==> src/rtl/elevator_pkg.sv <==
// Shared constants for the elevator request path: floor width, FSM state encoding and travel direction.
// The insertion comparator on the writer side imports the same definitions.
package elevator_pkg;

  localparam int FLOOR_W = 2;
  localparam logic [FLOOR_W-1:0] TOP_FLOOR = 2'd3;
  localparam logic [FLOOR_W-1:0] BOTTOM_FLOOR = 2'd0;

  localparam logic DIR_UP   = 1'b1;
  localparam logic DIR_DOWN = 1'b0;

  typedef enum logic [1:0] {
    IDLE      = 2'd0,
    MOVE      = 2'd1,
    DOOR_OPEN = 2'd2
  } elevator_state_e;

  // One floor in the given direction; holds at the shaft ends instead of wrapping.
  function automatic logic [FLOOR_W-1:0] step_floor(input logic [FLOOR_W-1:0] floor,
                                                   input logic dir);
    logic [FLOOR_W-1:0] nxt;
    nxt = floor;
    if (dir == DIR_UP) begin
      if (floor != TOP_FLOOR) nxt = floor + FLOOR_W'(1);
    end else begin
      if (floor != BOTTOM_FLOOR) nxt = floor - FLOOR_W'(1);
    end
    return nxt;
  endfunction

endpackage

==> src/rtl/elevator_travel_timer.sv <==
// Down-counter shared by the travel and door phases: load has priority, decrement stops at zero.
module elevator_travel_timer #(
  parameter int TMR_W = 8
) (
  input  logic             clk,
  input  logic             rst_n,
  input  logic             load,
  input  logic [TMR_W-1:0] load_val,
  input  logic             dec_en,
  output logic             zero
);

  logic [TMR_W-1:0] count_q;

  always_ff @(posedge clk or negedge rst_n) begin
    if (!rst_n) begin
      count_q <= '0;
    end else if (load) begin
      count_q <= load_val;
    end else if (dec_en && (count_q != '0)) begin
      count_q <= count_q - TMR_W'(1);
    end
  end

  assign zero = (count_q == '0);

endmodule

==> src/rtl/elevator_dispatch_fsm.sv <==
// Reader side of the floor-request memory: serves the head entry, steps the car floor by floor,
// opens the door on arrival and pops the entry. Optional ELEVATOR_ESTOP_EN adds emergency_stop.
module elevator_dispatch_fsm
  import elevator_pkg::*;
#(
  parameter int TRAVEL_CYCLES = 8,
  parameter int DOOR_CYCLES   = 16,
  parameter int TMR_W         = 8
) (
  input  logic               clk,
  input  logic               rst_n,
`ifdef ELEVATOR_ESTOP_EN
  input  logic               emergency_stop,
`endif
  input  logic               mem_empty,
  input  logic [FLOOR_W-1:0] pos0Mem,
  output logic               pop_Flag,
  output logic [FLOOR_W-1:0] actualFloor,
  output logic               down_up_Flag,
  output logic               motor_up,
  output logic               motor_down,
  output logic               door_open,
  output logic               busy
);

  localparam logic [TMR_W-1:0] TRAVEL_LOAD = TMR_W'(TRAVEL_CYCLES - 1);
  localparam logic [TMR_W-1:0] DOOR_LOAD   = TMR_W'(DOOR_CYCLES - 1);

  elevator_state_e    state_q, state_d;
  logic [FLOOR_W-1:0] floor_q, floor_d, next_floor;
  logic               dir_q, dir_d;
  logic               tmr_load, tmr_dec, tmr_zero;
  logic [TMR_W-1:0]   tmr_load_val;
  logic               estop;

`ifdef ELEVATOR_ESTOP_EN
  assign estop = emergency_stop;
`else
  assign estop = 1'b0;
`endif

  elevator_travel_timer #(.TMR_W(TMR_W)) u_timer (
    .clk      (clk),
    .rst_n    (rst_n),
    .load     (tmr_load),
    .load_val (tmr_load_val),
    .dec_en   (tmr_dec),
    .zero     (tmr_zero)
  );

  always_comb begin
    state_d      = state_q;
    floor_d      = floor_q;
    dir_d        = dir_q;
    tmr_load     = 1'b0;
    tmr_load_val = '0;
    tmr_dec      = 1'b0;
    next_floor   = step_floor(floor_q, dir_q);
    case (state_q)
      IDLE: begin
        if (!mem_empty) begin
          if (pos0Mem == floor_q) begin
            state_d      = DOOR_OPEN;
            tmr_load     = 1'b1;
            tmr_load_val = DOOR_LOAD;
          end else if (!estop) begin
            state_d      = MOVE;
            dir_d        = (pos0Mem > floor_q);
            tmr_load     = 1'b1;
            tmr_load_val = TRAVEL_LOAD;
          end
        end
      end
      MOVE: begin
        if (!estop) begin
          if (tmr_zero) begin
            floor_d = next_floor;
            // The head is re-read at every arrival: a nearer request may have replaced it.
            if (!mem_empty && (pos0Mem == next_floor)) begin
              state_d      = DOOR_OPEN;
              tmr_load     = 1'b1;
              tmr_load_val = DOOR_LOAD;
            end else if (!mem_empty) begin
              dir_d        = (pos0Mem > next_floor);
              tmr_load     = 1'b1;
              tmr_load_val = TRAVEL_LOAD;
            end else begin
              state_d = IDLE;
            end
          end else begin
            tmr_dec = 1'b1;
          end
        end
      end
      DOOR_OPEN: begin
        if (!estop) begin
          if (tmr_zero) state_d = IDLE;
          else          tmr_dec = 1'b1;
        end
      end
      default: state_d = IDLE;
    endcase
  end

  // Outputs are registered from the next-state values so they line up with the state register.
  always_ff @(posedge clk or negedge rst_n) begin
    if (!rst_n) begin
      state_q      <= IDLE;
      floor_q      <= BOTTOM_FLOOR;
      dir_q        <= DIR_UP;
      pop_Flag     <= 1'b0;
      motor_up     <= 1'b0;
      motor_down   <= 1'b0;
      door_open    <= 1'b0;
      busy         <= 1'b0;
    end else begin
      state_q      <= state_d;
      floor_q      <= floor_d;
      dir_q        <= dir_d;
      pop_Flag     <= (state_d == DOOR_OPEN) && (state_q != DOOR_OPEN);
      motor_up     <= (state_d == MOVE) && (dir_d == DIR_UP) && !estop;
      motor_down   <= (state_d == MOVE) && (dir_d == DIR_DOWN) && !estop;
      door_open    <= (state_d == DOOR_OPEN);
      busy         <= (state_d != IDLE);
    end
  end

  assign actualFloor  = floor_q;
  assign down_up_Flag = dir_q;

endmodule

==> config.mk <==
export PLATFORM = asap7
export DESIGN_NAME = elevator_dispatch_fsm
export DESIGN_NICKNAME = d
export VERILOG_FILES = /design/src/rtl/elevator_pkg.sv /design/src/rtl/elevator_travel_timer.sv /design/src/rtl/elevator_dispatch_fsm.sv
export SDC_FILE = /design/constraint.sdc
export NUM_CORES = 1
export LEC_CHECK = 0
export ABC_AREA = 0
export ABC_CLOCK_PERIOD_IN_PS = 750
export BUFFER_PORTS_ARGS = -buffer_cell BUFx2_ASAP7_75t_R
export CAP_MARGIN = 20
export CORE_ASPECT_RATIO = 1.4
export CORE_MARGIN = 1
export CORE_UTILIZATION = 55
export CORNER = TC
export DETAILED_ROUTE_END_ITERATION = 8
export PLACE_DENSITY_LB_ADDON = 0.08
export SLEW_MARGIN = 25
export SYNTH_ARGS = -nofsm -noshare
export SYNTH_HDL_FRONTEND = slang
export SYNTH_SLANG_ARGS = --single-unit
export TNS_END_PERCENT = 5
==> constraint.sdc <==
# times in ps, capacitances in fF
create_clock -name clk -period 750 [get_ports clk]
set_clock_uncertainty 20 [all_clocks]
set_input_delay 150 -clock clk [delete_from_list [all_inputs] [get_ports clk]]
set_output_delay 150 -clock clk [all_outputs]
set_load 1 [all_outputs]
## After elaboration in Yosys (flattened, before gate mapping)

Cells that the tools add are included.

- Bits of input ports: 5
- Word-level logic and storage cells: 67
- Flip-flop bits (word level): 18
- Output and inout port bits: 8

- Bitwise logic cells: 1
- Add/sub/neg operators: 3
- Reduce and logical (&&, ||, !) cells: 14
- Order comparisons: 2
- Muxes and demuxes: 30
- Equality and inequality tests: 8

Operators with widths:

| cell | number |
|---|---|
| $mux 2 | 9 |
| $mux 4 | 4 |
| $mux 8 | 2 |
| $mux 1 | 10 |
| $logic_not 8->1 | 1 |
| $pmux 4 s2 | 1 |
| $reduce_bool 8->1 | 1 |
| $sub 8x1->8 const B | 1 |
| $pmux 2 s3 | 1 |
| $reduce_bool 2->1 | 3 |
| $logic_and 1x1->1 | 5 |
| $eq 2x1->1 const B | 2 |
| $eq 2x2->1 | 2 |
| $eq 2x2->1 const B | 2 |
| $gt 2x2->1 | 2 |
| $ne 2x2->1 const B | 2 |
| $pmux 1 s2 | 2 |
| $mux 3 | 1 |
| $add 2x1->2 const B | 1 |
| $logic_not 2->1 | 1 |
| $reduce_and 2->1 | 1 |
| $reduce_or 2->1 | 1 |
| $sub 2x1->2 const B | 1 |
| $logic_not 1->1 | 1 |
| $not 1->1 | 1 |

## Longest topological paths before layout

Gate-level depths: netlist of run 1.

- Depth in word-level cells: 10
- Mapped depth: 8
- Depth with buffers taken out: 7

## Modules after synthesis

A second synthesis of run 1 with hierarchy kept.

- Cell total of the unflattened synthesis: 138
- Area total of the unflattened synthesis: 18.283 µm²

By module, submodules not included:

| module | seq. area each (µm²) | area an instance (µm²) | times used | cells an instance |
|---|---|---|---|---|
| elevator_dispatch_fsm | 3.412 | 10.293 | 1 | 79 |
| elevator_travel_timer | 3.033 | 7.990 | 1 | 59 |

## Worst setup path after synthesis of run 1

No wires, ideal clock.

- Path type: input -> register
- Start point: in pos0Mem[1]
- End point: reg motor_down
- Path slack: 348.1 ps
- Required time: 704.9 ps
- Stages: 8
- Buffers on the path: 1
- Setup time: 25.1 ps
- Data arrival time: 356.9 ps
- Path through: BUFx3 -> XNOR2x1 -> NOR3x1 -> OR4x1 -> AO32x1 -> AOI211x1 -> INVx2 -> AOI21x1

- Word-level cells in the longest chain between the ends: 7
- Elaborated cells between the ends (all ways): 19
- Those cells by class: order compare (2); eq/ne (3); mux (11); bitwise (1); reduce/logical (2)

RTL lines:

| what | line | text |
|---|---|---|
| start: declaration | elevator_dispatch_fsm.sv:16 | `input logic [FLOOR_W-1:0] pos0Mem,` |
| $gt 2x2->1 / $eq 2x2->1 (equally long branches) | elevator_dispatch_fsm.sv:84, elevator_dispatch_fsm.sv:79 |  |
| $mux 1 / $logic_and 1x1->1 (equally long branches) | elevator_dispatch_fsm.sv:83, elevator_dispatch_fsm.sv:79 |  |
| $mux 1 | elevator_dispatch_fsm.sv:79 | `if (!mem_empty && (pos0Mem == next_floor)) begin` |
| $mux 1 | elevator_dispatch_fsm.sv:76 | `if (tmr_zero) begin` |
| $pmux 1 s2 * | elevator_dispatch_fsm.sv:59 | `case (state_q)` |
| named net dir_d | elevator_dispatch_fsm.sv:31 | `logic dir_q, dir_d;` |
| $not 1->1 * | elevator_dispatch_fsm.sv:122 | `motor_down <= (state_d == MOVE) && (dir_d == DIR_DOWN) && !estop;` |
| $logic_and 1x1->1 * | elevator_dispatch_fsm.sv:122 |  |
| end signal: assignment | elevator_dispatch_fsm.sv:122 |  |
| end: declaration | elevator_dispatch_fsm.sv:21 | `output logic motor_down,` |

Mark *: on every way through the listed nets, which the timed path passes. The rest lies on a longest branch.
A chain may end at the register's enable or synchronous reset.

## Worst setup path after layout of run 1

- Start point: reg u_timer.count_q[0]
- End point: reg u_timer.count_q[4]

- Word-level cells in the longest chain between the ends: 5
- Elaborated cells between the ends (all ways): 11
- Those cells by class: add/sub (1); mux (6); reduce/logical (4)

RTL lines:

| what | line | text |
|---|---|---|
| start: declaration | elevator_travel_timer.sv:13 | `logic [TMR_W-1:0] count_q;` |
| start signal: assignment | elevator_travel_timer.sv:19 | `count_q <= load_val;` |
| start signal: assignment | elevator_travel_timer.sv:21 | `count_q <= count_q - TMR_W'(1);` |
| branches (longest 5 deep; another with $sub 8x1->8) | n/a |  |

Several ways; the timed one is not identified. The select of a mux whose other input is x is not followed.

==> results of run 1 <==
[metal layers]
layer / GRT usage, % / wire [um] / up-vias
M5: 2.48 / 8 / 0
M6: 0 / 0 / 0
M4: 1.68 / 14 / 9
M7: 0 / 0 / -
M1: - / - / 436
M3: 14.7 / 148 / 44
M2: 13.0 / 98 / 625
[critical path: stages (launching register included)]
cell	delay (ps)
DFFASRHQNx1	83
AND5x2	55
AND4x1	60
AOI21x1	41
AO21x2	52
AO21x2	37
NAND2x2	12
[logic make-up after synthesis]
kind of cell	Yosys count	synth area share (%)
compound gates	36	24.9
xor+xnor	2	2.02
fa+ha+maj	1	0.789
buf+inv	23	9.56
flops	17	38.8
other cells	1	0.263
simple gates	40	23.7
[worst paths after layout]
path | from | to | slack [ps] | depth (start not counted)
max | u_timer.count_q[0] | u_timer.count_q[4] | 370 | 6
min | u_timer.count_q[7] | u_timer.count_q[7] | 37 | 1
max reg2reg | u_timer.count_q[0] | u_timer.count_q[4] | 370 | 6
min reg2reg | u_timer.count_q[7] | u_timer.count_q[7] | 37 | 1
max in group asynchronous | rst_n | down_up_Flag | 578 | 1
min in group asynchronous | rst_n | u_timer.count_q[1] | 87 | 1
[cell type report]
class                      instances  area, um2  area share, %
clock buffer                       4      0.423           2.21
inverter                          17      0.758           3.96
multi-input combinational         79       8.54           44.7
sequential                        17       6.44           33.7
tap                               46       1.34           7.01
tie                               17      0.744           3.89
timing repair buffer              12      0.875           4.57
[cells in the final DEF, fill, tap and decap left out]
master       count
AND3x1           7
OR2x2            2
OA211x2          3
AND2x4           1
MAJx2            1
INVx2            1
NOR3x1           1
AND4x1           1
BUFx2           15
TIEHIx1         17
AOI221x1         1
NAND2x2          1
AO22x2           2
AO21x2           2
AO32x1           1
AO22x1           1
NOR2x1           8
NAND2x1          8
AOI21x1          6
XOR2x2           1
OAI21x1          6
AND2x2           8
AO21x1           6
AND5x2           1
AO32x2           1
DFFASRHQNx1     17
BUFx10           1
XNOR2x1          1
INVx1           16
AOI211x1         1
OR4x1            2
OA21x2           6
[flip-flops by register name, indices dropped and copies added, names as in the netlist]
signal           count
u_timer.count_q      8
actualFloor          2
busy                 1
door_open            1
down_up_Flag         1
motor_down           1
motor_up             1
pop_Flag             1
state_q              1
[power by group through the flow]
stage	logic (uW)	registers, uW	clock network [uW]
after CTS	3.32	17.8	18.6
after floorplan	2.31	18.4	0
after global routing	3.57	17.8	19.1
after detailed placement	3.31	18.4	0
final	3.37	17.8	18.3
after global placement	3.26	18.4	0
[Yosys cell counts, types with 2 or more instances]
cell type | count | area share (%)
OA211x2 | 3 | 2.1
AND2x2 | 8 | 4.2
OR2x2 | 2 | 1.1
AO21x1 | 6 | 3.2
OR4x1 | 2 | 1.2
INVx1 | 16 | 4.2
OA21x2 | 6 | 3.7
AND3x1 | 7 | 3.7
AOI21x1 | 6 | 4.2
BUFx6f | 2 | 1.8
DFFASRHQNx1 | 17 | 39
NAND2x1 | 8 | 4.2
NOR2x1 | 8 | 4.2
OAI21x1 | 6 | 4.2
AO21x2 | 2 | 1.2
AO22x2 | 2 | 1.8
[metrics by stage]
| step | power, uW | setup WS (ps) | instances |
|---|---|---|---|
| CTS | 39.7 | 369 | 192 |
| floorplan | 20.7 | 348 | 136 |
| finish | 39.4 | 370 | 192 |
| global placement | 21.7 | 330 | 188 |
| detailed placement | 21.7 | 326 | 188 |
| global route | 40.5 | 359 | 192 |
==> impl_metrics.csv, run 1 <==
group,metric,value,unit
status,status,"completed",
place,dp.final_hpwl,212,um
clock_tree,post_cts_resized,0,
power,p_sw_share,27.5,%
clock_tree,cts_buffers,3,
clock_tree,cts_tree,"done",
yosys,yosysSeqAreaShare,38.8,%
drt,ant_nets,0,
finish,nNetsFinal,152,
yosys,synth_warnings,1,
sta,final-max-slew-violation-count,0,
global_routing,grt_pass1_wl,469,um
sta,setup_tns,0,ps
drt,routedWlPerCell,1.40,um
worst_setup_path,end_kind,"register",
place,port_buffers,12,
yosys,synth_cell_types,35,
global_routing,grt_max_degree,18,
drt,dr.pass1.iters,2,
power,p_comb_share,8.5,%
run,maxCapViolCount,0,
place,placed_cell_area,18.7,um2
sta,slew_headroom,74.9,%
finish,drive_gt1_share,31.5,%
finish,diodes,0,
clock_tree,clock_path_buffers,2,
sta,timing.fmax,2.63,GHz
sta,max_slew.worst_pin.slew,80.3,ps
clock_tree,cts_num_sinks,17,
finish,final_core_util,67.1,%
die,coreArea,28.5,um2
sta,final_hold_viol_count,0,
die,core.rowCount,23,
yosys,ys.flop_type,"DFFASRHQNx1",
worst_hold_path,hold_class,"register to register",
sta,finalCriticalPeriod,380,ps
drt,drc,0,
worst_setup_path,critPathRequiredTime,758,ps
power,p_int,28.6,uW
worst_setup_path,path_class,"register to register",
sta,setup_viol,0,
die,die-area,56.5,um2
clock_tree,clk_pin_slew,31,ps
power,p_seq_share,45.1,%
clock_tree,cts_setup_buffers,0,
yosys,ys_ff_latch,17,
drt,routed_wl,269,um
die,start_util,58.3,%
die,ios,13,
finish,num-fill-cells,177,
sta,holdWs,37.0,ps
power,power.density,2060,nW/um2
worst_setup_path,critPathArrivalTime,388,ps
clock_tree,clock_latency,45,ps
clock_tree,hold_buffers,0,
power,leakagePower,0.0158,uW
sta,period_share,50.7,%
drt,drtIter0Drc,38,
die,die_x,6.65,um
yosys,netlist_area,16.6,um2
die,dieHeight,8.50,um
place,gp_congestion,0.530,
global_routing,gr-usage-all-layers,6.59,%
drt,vias_per_cell,5.80,
drt,vias,1114,
finish,finish.instance_area,19.1,um2
sta,grt_setup_unrepaired,"no",
power,p_switching,10.8,uW
clock_tree,cts.htree.levels,1,
worst_setup_path,cp-start-kind,"register",
yosys,synthCells,120,
yosys,syn_area_per_cell,0.139,um2
power,ir_drop,1.13,mV
worst_setup_path,crit_fanout,10,
global_routing,grt.overflow.total,0,
global_routing,grt_pass1_vias,1076,
finish,area_delta_synth_final,15.1,%
yosys,synthArstFlopShare,100,%
clock_tree,root_buffer,"BUFx2",
power,pwr-share-clk,46.3,%
(Power assumes the default switching activity.)
==> inputs of run 2 (changes only) <==
--- a/config.mk
+++ b/config.mk
@@ -6,12 +6,12 @@
 export NUM_CORES = 1
 export LEC_CHECK = 0
 export ABC_AREA = 0
-export ABC_CLOCK_PERIOD_IN_PS = 750
+export ABC_CLOCK_PERIOD_IN_PS = 330
 export BUFFER_PORTS_ARGS = -buffer_cell BUFx2_ASAP7_75t_R
 export CAP_MARGIN = 20
 export CORE_ASPECT_RATIO = 1.4
 export CORE_MARGIN = 1
-export CORE_UTILIZATION = 55
+export CORE_UTILIZATION = 52
 export CORNER = TC
 export DETAILED_ROUTE_END_ITERATION = 8
 export PLACE_DENSITY_LB_ADDON = 0.08
==> constraint.sdc (replaced) <==
# times in ps, capacitances in fF
create_clock -name clk -period 330 [get_ports clk]
set_clock_uncertainty 20 [all_clocks]
set_input_delay 66 -clock clk [delete_from_list [all_inputs] [get_ports clk]]
set_output_delay 66 -clock clk [all_outputs]
set_load 1 [all_outputs]
==> impl_metrics.csv, run 2 (same netlist as run 1, synthesis figures left out) <==
group,metric,value,unit
drt,vias_per_cell,5.55,
drt,ant_nets,0,
worst_hold_path,hold_class,"primary input to asynchronous set/reset pin",
global_routing,grt_max_degree,18,
sta,slew_headroom,76.5,%
die,ios,13,
global_routing,grt_pass1_wl,465,um
worst_setup_path,cp.buffers_inverters,1,
die,start_util,54.0,%
global_routing,grt_use_m2,12.0,%
clock_tree,cts.htree.levels,1,
global_routing,grt.overflow.total,0,
finish,top_register,"u_timer.count_q",
worst_setup_path,critPathArrivalTime,325,ps
clock_tree,clock_path_buffers,2,
power,pwr-share-clk,39.5,%
power,leakagePower,0.0179,uW
finish,layout_common_cells,"DFFASRHQNx1 (17), TIEHIx1 (17), INVx1 (16), BUFx2 (16), BUFx3 (11)",
worst_setup_path,cp_top_family,"flip-flops",
power,p_int,54.1,uW
run,maxCapViolCount,0,
global_routing,grtUsagem4,1.57,%
drt,drc,0,
finish,nNetsFinal,164,
drt,drtIter0Drc,54,
finish,diodes,0,
power,power.density,3980,nW/um2
sta,max_slew.worst_pin.slew,75.1,ps
place,placed_cell_area,19.6,um2
drt,dr.pass1.iters,3,
global_routing,grt_use_m3,13.8,%
drt,vias,1144,
sta,layout_setup_ws,14.6,ps
worst_setup_path,crit_slowest_cell,"DFFASRHQNx1",
finish,area_delta_synth_final,21.1,%
worst_setup_path,path_class,"register to register",
power,p_comb_share,10.1,%
clock_tree,cts_num_sinks,17,
sta,final_hold_viol_count,0,
sta,finalCriticalPeriod,315,ps
global_routing,grt_pass1_vias,1119,
worst_setup_path,crit_chain,"XNOR2x1, NOR3x1, OR4x1, AO32x1, AOI211x1, INVx2, AOI21x1",
place,dp.final_hpwl,223,um
clock_tree,cts_tree,"done",
sta,period_share,95.6,%
place,gp_congestion,0.508,
worst_setup_path,cp-start-kind,"register",
worst_setup_path,crit_fanout,6,
clock_tree,root_buffer,"BUFx2",
die,die-area,58.9,um2
sta,grt_setup_unrepaired,"no",
power,p_sw_share,32.4,%
die,core.rowCount,24,
power,p_switching,26.0,uW
die,coreArea,30.8,um2
sta,setup_tns,0,ps
worst_setup_path,critPathRequiredTime,340,ps
finish,finish.instance_area,20.1,um2
place,post-place-ws,1.86,ps
finish,largest_reg_flops,8,
place,port_buffers,12,
global_routing,busiest_layer,"M3",
clock_tree,cts_buffers,3,
power,fin_total_pwr,80.1,uW
drt,routedWlPerCell,1.31,um
sta,final-max-slew-violation-count,0,
sta,setup_viol,0,
worst_setup_path,cpPeakStageDelay,85,ps
sta,timing.fmax,3.17,GHz
finish,drive_gt1_share,37.3,%
clock_tree,clock_latency,46,ps
global_routing,gr-usage-all-layers,6.27,%
worst_setup_path,end_kind,"register",
power,ir_drop,1.47,mV
die,die_x,6.78,um
finish,final_core_util,65.3,%
drt,routed_wl,269,um
power,p_seq_share,50.4,%
status,status,"completed",
clock_tree,clk_pin_slew,34,ps
die,dieHeight,8.69,um
run 2: cell count changes in the layout (fill, tap and decap cells not counted):
cell    previous run  this run
AND4x1             1         0
AND4x2             0         1
BUFx10             1         0
BUFx2             15        16
BUFx3              0        11
INVx4              0         1
run 2: per-stage QoR:
stage	instances	hold WS, ps
after floorplan	136	19.3
after global placement	200	42.8
after detailed placement	200	44.5
after CTS	205	0.548
after global routing	206	15.7
final	206	16.0
run 2: final cells by class:
cell class	instances	area (um2)
Clock inverter	1	0.0875
Multi-Input combinational cell	79	8.56
Tap cell	48	1.40
Tie cell	17	0.744
Fill cell	176	10.7
Clock buffer	3	0.219
Timing Repair Buffer	24	1.91
Inverter	17	0.758
Sequential cell	17	6.44
run 2: path summary, 6_finish.rpt:
kind,start,to,slack (ps),cells after the start
max,actualFloor[1],motor_down,15,7
min,rst_n,u_timer.count_q[0],16,2
max reg2reg,actualFloor[1],motor_down,15,7
min reg2reg,u_timer.count_q[7],u_timer.count_q[7],42,1
max in group asynchronous,rst_n,down_up_Flag,229,2
min in group clk,mem_empty,pop_Flag,35,3
run 2: power by group through the flow:
stage	logic, uW	clock network (uW)	registers, uW
floorplan	5.22	0	41.9
global placement	7.72	0	41.9
detailed placement	7.85	0	41.9
CTS	7.86	32.5	40.4
global route	8.58	33.8	40.4
finish	8.09	31.6	40.4
run 2: repair_timing:
action | in CTS | in global routing
setup buffers | 1 | 0
setup endpoints to repair | 2 | 1
gates resized for setup | 0 | 1
endpoints found under the hold margin | 0 | 1
pin swaps | 0 | 0
hold buffers | 0 | 1
run 2: routing by layer:
layer | vias up | wire length [um]
M7 | - | 0
M3 | 32 | 155
M1 | 460 | -
M2 | 640 | 90
M6 | 0 | 0
M4 | 12 | 12
M5 | 0 | 10
==> inputs of run 3 (changes only) <==
--- a/config.mk
+++ b/config.mk
@@ -11,8 +11,9 @@
 export CAP_MARGIN = 20
 export CORE_ASPECT_RATIO = 1.4
 export CORE_MARGIN = 1
-export CORE_UTILIZATION = 52
+export CORE_UTILIZATION = 54
 export CORNER = TC
+export CTS_BUF_LIST = BUFx8_ASAP7_75t_R
 export DETAILED_ROUTE_END_ITERATION = 8
 export PLACE_DENSITY_LB_ADDON = 0.08
 export SLEW_MARGIN = 25
==> impl_metrics.csv, run 3 (same netlist as run 1, synthesis figures left out) <==
group,metric,value,unit
status,status,"completed",
clock_tree,post_cts_resized,0,
place,dp.final_hpwl,236,um
finish,layoutNonFillerInstCount,205,
global_routing,grt_pass1_wl,474,um
drt,drt-m2-wl,83,um
clock_tree,clk_pin_slew,14,ps
die,core.rowCount,24,
clock_tree,root_buffer,"BUFx8",
die,dieHeight,8.56,um
worst_setup_path,critPathRequiredTime,337,ps
die,ios,13,
finish,multi_input_area,8.54,um2
place,gp_congestion,0.511,
worst_hold_path,hold_class,"primary input to asynchronous set/reset pin",
finish,final_core_util,67.4,%
power,power.density,4900,nW/um2
drt,ant_nets,0,
clock_tree,cts_num_sinks,17,
sta,setup_tns,0,ps
drt,dr.pass1.iters,3,
drt,vias,1161,
worst_setup_path,crit_end,"u_timer.count_q[4]",
drt,vias_per_cell,5.66,
die,die-area,57.3,um2
sta,period_share,96.8,%
finish,nNetsFinal,163,
clock_tree,cts.htree.levels,1,
sta,slew_headroom,75.3,%
die,coreArea,30.1,um2
clock_tree,clock_latency,44,ps
global_routing,grt_max_degree,18,
drt,m4_length,17,um
drt,routed_wl,281,um
place,post-place-ws,9.30,ps
sta,setup_viol,0,
drt,drc,0,
sta,final_hold_viol_count,0,
worst_setup_path,path_class,"register to register",
worst_setup_path,end_kind,"register",
place,port_buffers,12,
power,ir_drop,3.67,mV
finish,largest_reg_flops,8,
clock_tree,cts_buffers,3,
clock_tree,clock_path_buffers,2,
worst_setup_path,reg2reg_slack,11,ps
worst_setup_path,critPathArrivalTime,327,ps
worst_setup_path,reg2regPathDepth,6,
finish,layout_common_cells,"INVx1 (17), DFFASRHQNx1 (17), TIEHIx1 (17)",
power,leakagePower,0.0182,uW
global_routing,grt_pass1_vias,1086,
die,die_x,6.69,um
place,placed_cells,201,
sta,timing.fmax,3.13,GHz
finish,top_register,"u_timer.count_q",
clock_tree,cts_setup_buffers,0,
run,maxCapViolCount,0,
finish,diodes,0,
worst_setup_path,r2r_end,"u_timer.count_q[4]",
die,start_util,55.2,%
clock_tree,hold_buffers,0,
finish,drive_gt1_share,35.7,%
sta,layout_setup_ws,10.6,ps
finish,ff_latch_area,6.44,um2
drt,m3WireLength,171,um
drt,drtIter0Drc,38,
global_routing,gr-usage-all-layers,6.61,%
clock_tree,cts_tree,"done",
worst_setup_path,crit_fanout,10,
power,fin_total_pwr,99.5,uW
drt,top_layer_used,"M5",
finish,area_delta_synth_final,22.1,%
sta,finalCriticalPeriod,319,ps
sta,max_slew.worst_pin.slew,79.0,ps
global_routing,grt.overflow.total,0,
worst_setup_path,r2r-start,"u_timer.count_q[4]",
drt,routedWlPerCell,1.37,um
worst_setup_path,cp-start-kind,"register",
sta,final-max-slew-violation-count,0,
finish,num-fill-cells,177,
worst_setup_path,crit_start,"u_timer.count_q[4]",
sta,grt_setup_unrepaired,"no",
-- run 3: cell count changes in the layout (fill, tap and decap cells not counted) --
cell    before  now
AND4x1       0    1
BUFx8        0    3
INVx4        1    0
AND4x2       1    0
INVx1       16   17
BUFx2       16   12
-- run 3: per-layer routing --
metal | vias up | GRT usage, %
M7 | - | 0
M6 | 0 | 0
M5 | 0 | 2.63
M4 | 13 | 1.83
M3 | 44 | 15.5
M2 | 646 | 11.6
M1 | 458 | -
-- run 3: stage by stage --
step / area (um2) / hold WS [ps]
floorplan: 17.3 / 19.3
global placement: 19.7 / 41.0
detailed placement: 19.7 / 40.0
CTS: 20.3 / 10.5
global route: 20.3 / 10.5
finish: 20.3 / 7.67
-- run 3: worst min path at each step --
stage	end	slack, ps	depth (start not counted)
after floorplan	down_up_Flag	19	0
after global placement	u_timer.count_q[7]	41	1
after detailed placement	u_timer.count_q[7]	40	1
after CTS	u_timer.count_q[0]	10	1
after global routing	u_timer.count_q[0]	10	1
final	u_timer.count_q[0]	8	1
-- run 3: final cells by class --
cell class	instances	share of cell area, %
Clock inverter	1	0.216
Clock buffer	3	2.59
Timing Repair Buffer	23	9.05
Tie cell	17	3.66
Sequential cell	17	31.8
Inverter	17	3.74
Tap cell	48	6.90
Multi-Input combinational cell	79	42.1
-- run 3: report_power, final --
| part | total, uW | internal [uW] | leakage, uW | switching (uW) |
|---|---|---|---|---|
| Clock | 50.6 | 31.4 | 0.000742 | 19.2 |
| Combinational | 7.91 | 2.69 | 0.0146 | 5.21 |
| Sequential | 41.0 | 41.0 | 0.00286 | 0 |
-- run 3: worst max-delay path, cell delays in order (launching register included) --
cell and delay [ps]:
DFFASRHQNx1 65, AND5x2 46, AND4x1 55, AOI21x1 21
AO21x2 46, AO21x2 36, NAND2x2 12
